## src/rtl/mandel_coord_gen.sv

```systemverilog
// rtl/mandel_coord_gen.sv - raster-order complex-plane coordinate generator for a mandelbrot pipeline
// Walks a H_RES x V_RES frame in Q8.24, emitting one (c_real, c_imag, px_x, px_y) sample per handshake.
module mandel_coord_gen #(
    parameter int H_RES = 640,
    parameter int V_RES = 480,
    parameter int XW    = 10,
    parameter int YW    = 10
) (
    input  logic          clk,
    input  logic          reset,
    input  logic          start,
    input  logic [31:0]   origin_real,
    input  logic [31:0]   origin_imag,
    input  logic [31:0]   step,
    input  logic          out_ready,
    output logic          out_valid,
    output logic [31:0]   c_real,
    output logic [31:0]   c_imag,
    output logic [XW-1:0] px_x,
    output logic [YW-1:0] px_y,
    output logic          busy,
    output logic          frame_done
);

    localparam logic [XW-1:0] X_LAST = XW'(H_RES - 1);
    localparam logic [YW-1:0] Y_LAST = YW'(V_RES - 1);

    typedef enum logic [1:0] {
        S_IDLE,
        S_RUN,
        S_DONE
    } state_t;

    state_t        state_q;
    logic [31:0]   orig_re_q;
    logic [31:0]   row_im_q;
    logic [31:0]   step_q;
    logic [31:0]   c_real_q;
    logic [31:0]   c_imag_q;
    logic [XW-1:0] px_x_q;
    logic [YW-1:0] px_y_q;
    logic          out_valid_q;
    logic          busy_q;
    logic          frame_done_q;

    logic          xfer;
    logic          x_last;
    logic          y_last;
    logic [31:0]   c_real_d;
    logic [31:0]   row_im_d;

    assign xfer     = out_valid_q & out_ready;
    assign x_last   = (px_x_q == X_LAST);
    assign y_last   = (px_y_q == Y_LAST);
    // Arithmetic wraps modulo 2^32 by construction; no saturation on purpose.
    assign c_real_d = c_real_q + step_q;
    assign row_im_d = row_im_q - step_q;

    always_ff @(posedge clk) begin
        if (reset) begin
            state_q      <= S_IDLE;
            orig_re_q    <= '0;
            row_im_q     <= '0;
            step_q       <= '0;
            c_real_q     <= '0;
            c_imag_q     <= '0;
            px_x_q       <= '0;
            px_y_q       <= '0;
            out_valid_q  <= 1'b0;
            busy_q       <= 1'b0;
            frame_done_q <= 1'b0;
        end else begin
            case (state_q)
                S_IDLE: begin
                    frame_done_q <= 1'b0;
                    if (start) begin
                        orig_re_q   <= origin_real;
                        row_im_q    <= origin_imag;
                        step_q      <= step;
                        c_real_q    <= origin_real;
                        c_imag_q    <= origin_imag;
                        px_x_q      <= '0;
                        px_y_q      <= '0;
                        out_valid_q <= 1'b1;
                        busy_q      <= 1'b1;
                        state_q     <= S_RUN;
                    end
                end
                S_RUN: begin
                    if (xfer) begin
                        if (!x_last) begin
                            px_x_q   <= px_x_q + XW'(1);
                            c_real_q <= c_real_d;
                        end else if (!y_last) begin
                            // Row wrap: real part restarts, imaginary part steps downward.
                            px_x_q   <= '0;
                            c_real_q <= orig_re_q;
                            px_y_q   <= px_y_q + YW'(1);
                            row_im_q <= row_im_d;
                            c_imag_q <= row_im_d;
                        end else begin
                            out_valid_q  <= 1'b0;
                            frame_done_q <= 1'b1;
                            state_q      <= S_DONE;
                        end
                    end
                end
                S_DONE: begin
                    frame_done_q <= 1'b0;
                    busy_q       <= 1'b0;
                    state_q      <= S_IDLE;
                end
                default: begin
                    out_valid_q  <= 1'b0;
                    frame_done_q <= 1'b0;
                    busy_q       <= 1'b0;
                    state_q      <= S_IDLE;
                end
            endcase
        end
    end

    assign out_valid  = out_valid_q;
    assign c_real     = c_real_q;
    assign c_imag     = c_imag_q;
    assign px_x       = px_x_q;
    assign px_y       = px_y_q;
    assign busy       = busy_q;
    assign frame_done = frame_done_q;

endmodule

```

## config.mk

```make
export PLATFORM = ihp-sg13g2
export DESIGN_NAME = mandel_coord_gen
export DESIGN_NICKNAME = d
export VERILOG_FILES = /design/src/rtl/mandel_coord_gen.sv
export SDC_FILE = /design/constraint.sdc
export NUM_CORES = 1
export LEC_CHECK = 0
export ABC_AREA = 1
export BUFFER_PORTS_ARGS = -buffer_cell sg13g2_buf_2
export CAP_MARGIN = 15
export CORE_MARGIN = 30
export CORE_UTILIZATION = 50
export CTS_BUF_LIST = sg13g2_buf_8
export DETAILED_ROUTE_END_ITERATION = 8
export PLACE_DENSITY = 0.72
export SYNTH_ARGS = -nofsm -noshare
export SYNTH_HDL_FRONTEND = slang
export SYNTH_SLANG_ARGS = --single-unit
```

## constraint.sdc

```tcl
create_clock -name clk -period 5.4 [get_ports clk]
set_input_delay 0.27 -clock clk [delete_from_list [all_inputs] [get_ports clk]]
set_output_delay 0.27 -clock clk [all_outputs]
set_load 0.02 [all_outputs]
```

==> impl_metrics.ini <==
[logic_synthesis]
largest_area_contributor_in_the_netlist = dfrbpq_1
ys.warnings.count = 1
yosysUniqueCellTypes = 32
netlist_top_cells_area = dfrbpq_1 (41%), a21oi_1 (11%), o21ai_1 (8.3%), nand2_1 (7.0%), inv_1 (4.6%)
mapped_cell_area_sq_um = 18200
synth.ff_latch_count = 153
netlist_top_cells_count = a21oi_1 (211), nand2_1 (176), o21ai_1 (167), dfrbpq_1 (153), inv_1 (153)
synthesis.area_per_instance_sq_um = 13.2
synth_ff_type = dfrbpq_1
synthCells = 1379
most_common_cell_in_the_synthesized_netlist = a21oi_1
synth-seq-area-share_pct = 41.1
synth_top_cell_area_share_pct = 41.1

[timing]
rsz_0062_raised_after_global_routing = false
slew_headroom_pct = 85.7
max_clock_freq_ghz = 0.329
fin_worst_skew_ns = 0.00930
timing.final.setup_violations = 0
final_hold_violation_count = 0
worstMarginPinSlew_ns = 0.358
timing.final.crit_period_ns = 3.04
tns_ns = 0
slew_violations = 0
pins_over_their_fanout_limit = 1
post-route-period-util_pct = 56.3

[cells_and_area]
design_area_sq_um = 22200
area_growth_pct = 21.9
num-nets-final = 1893
final_layout_size_suffix_gt1_share_pct = 19.7
insertedDiodeCount = 0

[cts]
path_clk_slew_ns = 0.03
cts_root_buffer = buf_8
clockBufferDepth = 3
post-cts-setup-buffers = 0
cts_htree_levels = 5
cts_resized = 0
clock_sink_count = 153
clkLatencyLatePin_ns = 0.30
cts-hold-fix-buffers = 0
tritoncts_clock_tree = done
number_of_buffers_added_by_the_clock_tree_synthesis_step = 49

[drt]
drt_wl_total_microns = 45100
dr_wl_metal3_microns = 20000
overall_via_count_from_detail_route = 10161
wirelength_metal2_microns = 23400
wl_metal4_microns = 1700
avgViaCountPerCell = 5.65
route.detailed.drc = 0
wl_per_cell_microns = 25.1
drt-initial-drc-count = 634
drt_pre_antenna_iters = 5
drtAntennaViolNets = 0

[global_route]
metal3_usage_pct = 15.1
first_global_vias = 10250
antenna_violations_before_repair = 0
grt-ovfl-total = 0
grt.metal4_usage_pct = 0.104
grt.metal2_usage_pct = 23.3
grt.total_usage_pct = 9.41
grt_most_used_layer = Metal2
grt_max_degree = 17
grt_pass1_wl_microns = 68600

[setup_path]
cp_max_fo = 8
criticalPathCategory = reg -> reg
crit_path_frequent_cell = nor2_1
largest_stage_delay_on_the_critical_path_ns = 0.30
worst-endpoint-required_ns = 5.56
slowest_stage = nor2_1
kind_of_launch_point_of_the_worst_setup_path = flop
r2r_slack_ns = 2.36
timing.critical_path.arrival_ns = 3.21
critical_path.endpoint_type = flop
crit_path_cell_trace = nand2_1 > nor2_1 > inv_1 > nor2_1 > nand2_1 > nor2_1 > inv_1 > nor2_1 > inv_1 > nor2_1 > nand2_1 > nand3_1 > nand2_1 > inv_2 > nor2_1 > buf_1 > nor2_2 > inv_1 > buf_1 > buf_1 > o21ai_1

[floorplanning]
n_tap_cell = 0
floorplan.die_area_sq_um = 63000
design.portCount = 187
std_cell_rows = 50
floorplan.core_area_sq_um = 36000
height_of_the_die_microns = 251
initial_utilization_pct = 50.6
die_width_microns = 251

[flow_run]
maxCapViolCount = 0

[place]
finalWeightedCongestion = 0.526
area_after_detailed_placement_sq_um = 21000
place_hpwl_microns = 37000
port_buffers = 186

[power_and_ir_drop]
power.ir.vdd_worst_uv = 9140
cellLeakagePower_nw = 964
cellPowerDensity_nw_per_um2 = 148

[run_status]
violated_checks = max-fanout violations
run_status = finished, violations left

[worst_hold_path]
holdCritPathClass = in -> reg
[final timing paths]
path	startpoint	to	cells past startpoint
worst max-delay path	px_x[0]	c_imag[11]	21
worst max register to register	px_x[0]	c_imag[11]	21
worst min register to register	orig_re_q[15]	orig_re_q[15]	2
worst min-delay path	step[25]	step_q[25]	3
[layer usage]
| metal | vias to the layer above | part of all wire (%) |
|---|---|---|
| Metal1 | 5341 | - |
| Metal2 | 4549 | 52 |
| Metal3 | 271 | 44 |
| Metal4 | 0 | 3.8 |
| Metal5 | - | 0 |
[per-stage QoR]
stage / hold slack (ns) / cells / power [W] / setup WS (ns) / util [%]
detailed placement: 0.286 / 1742 / 0.00227 / 2.35 / 58.4
finish: 0.133 / 1798 / 0.00329 / 2.36 / 61.7
CTS: 0.109 / 1798 / 0.00331 / 2.32 / 61.7
global placement: 0.277 / 1742 / 0.00226 / 2.60 / 58.4
global route: 0.103 / 1798 / 0.00344 / 2.00 / 61.7
floorplan: 0.264 / 1531 / 0.00210 / 2.90 / -
[cells in the final DEF (no fill, tap or decap)]
cell / synthesis / layout
nand3b_1: 7 / 7
a21o_1: 3 / 3
nand2b_1: 50 / 50
nor4_1: 1 / 1
buf_2: 1 / 186
nand4_1: 20 / 20
a21oi_2: 3 / 3
nand2_2: 65 / 65
nand2b_2: 4 / 4
inv_2: 19 / 19
nor2_1: 91 / 91
nand3_1: 48 / 48
buf_8: 5 / 49
a22oi_1: 31 / 31
dfrbpq_1: 153 / 153
and3_2: 1 / 1
tiehi: 1 / 153
nor3_1: 9 / 9
xor2_1: 11 / 11
nor2_2: 8 / 8
nand2_1: 176 / 176
buf_1: 54 / 89
inv_1: 153 / 160
inv_4: 20 / 20
o21ai_1: 167 / 167
a21oi_1: 211 / 211
xnor2_1: 29 / 29
a221oi_1: 12 / 12
nor2b_1: 19 / 19
and2_1: 3 / 3
[critical path: cells and delay by family, from the launching register on]
kind            cells  cell delay (ns)
simple gates       12             1.53
buf+inv             8             1.06
flops               1             0.22
compound gates      1             0.12
[registers in the layout, indices dropped and copies added, names as in the netlist]
signal      cells
state_q         2
busy            1
out_valid       1
orig_re_q      32
px_x           10
step_q         32
frame_done      1
c_real         32
px_y           10
c_imag         32
[cell type report]
class | count | area [sq um]
clock buffer | 49 | 1160
clock inverter | 7 | 38.1
tie | 153 | 1110
inverter | 192 | 1190
multi-input combinational | 969 | 8890
sequential | 153 | 7500
timing repair buffer | 275 | 2330
fill | 2059 | 13800
[report_power, final]
group | internal (W) | switching (W) | total, W
clock | 0.000667 | 0.000359 | 0.00103
sequential | 0.00164 | 0.0000540 | 0.00170
combinational | 0.000207 | 0.000362 | 0.000569
[kinds of logic after synthesis]
logic type,Yosys count,share of synthesized area (%)
and+or+nand+nor,502,23.5
AOI/OAI and AO/OA,427,22.1
buffers and inverters,256,10.0
DFF,153,41.1
xor gates and xnor gates,40,3.19
other,1,0.0398
No activity file was read; power rests on OpenSTA's default activity.
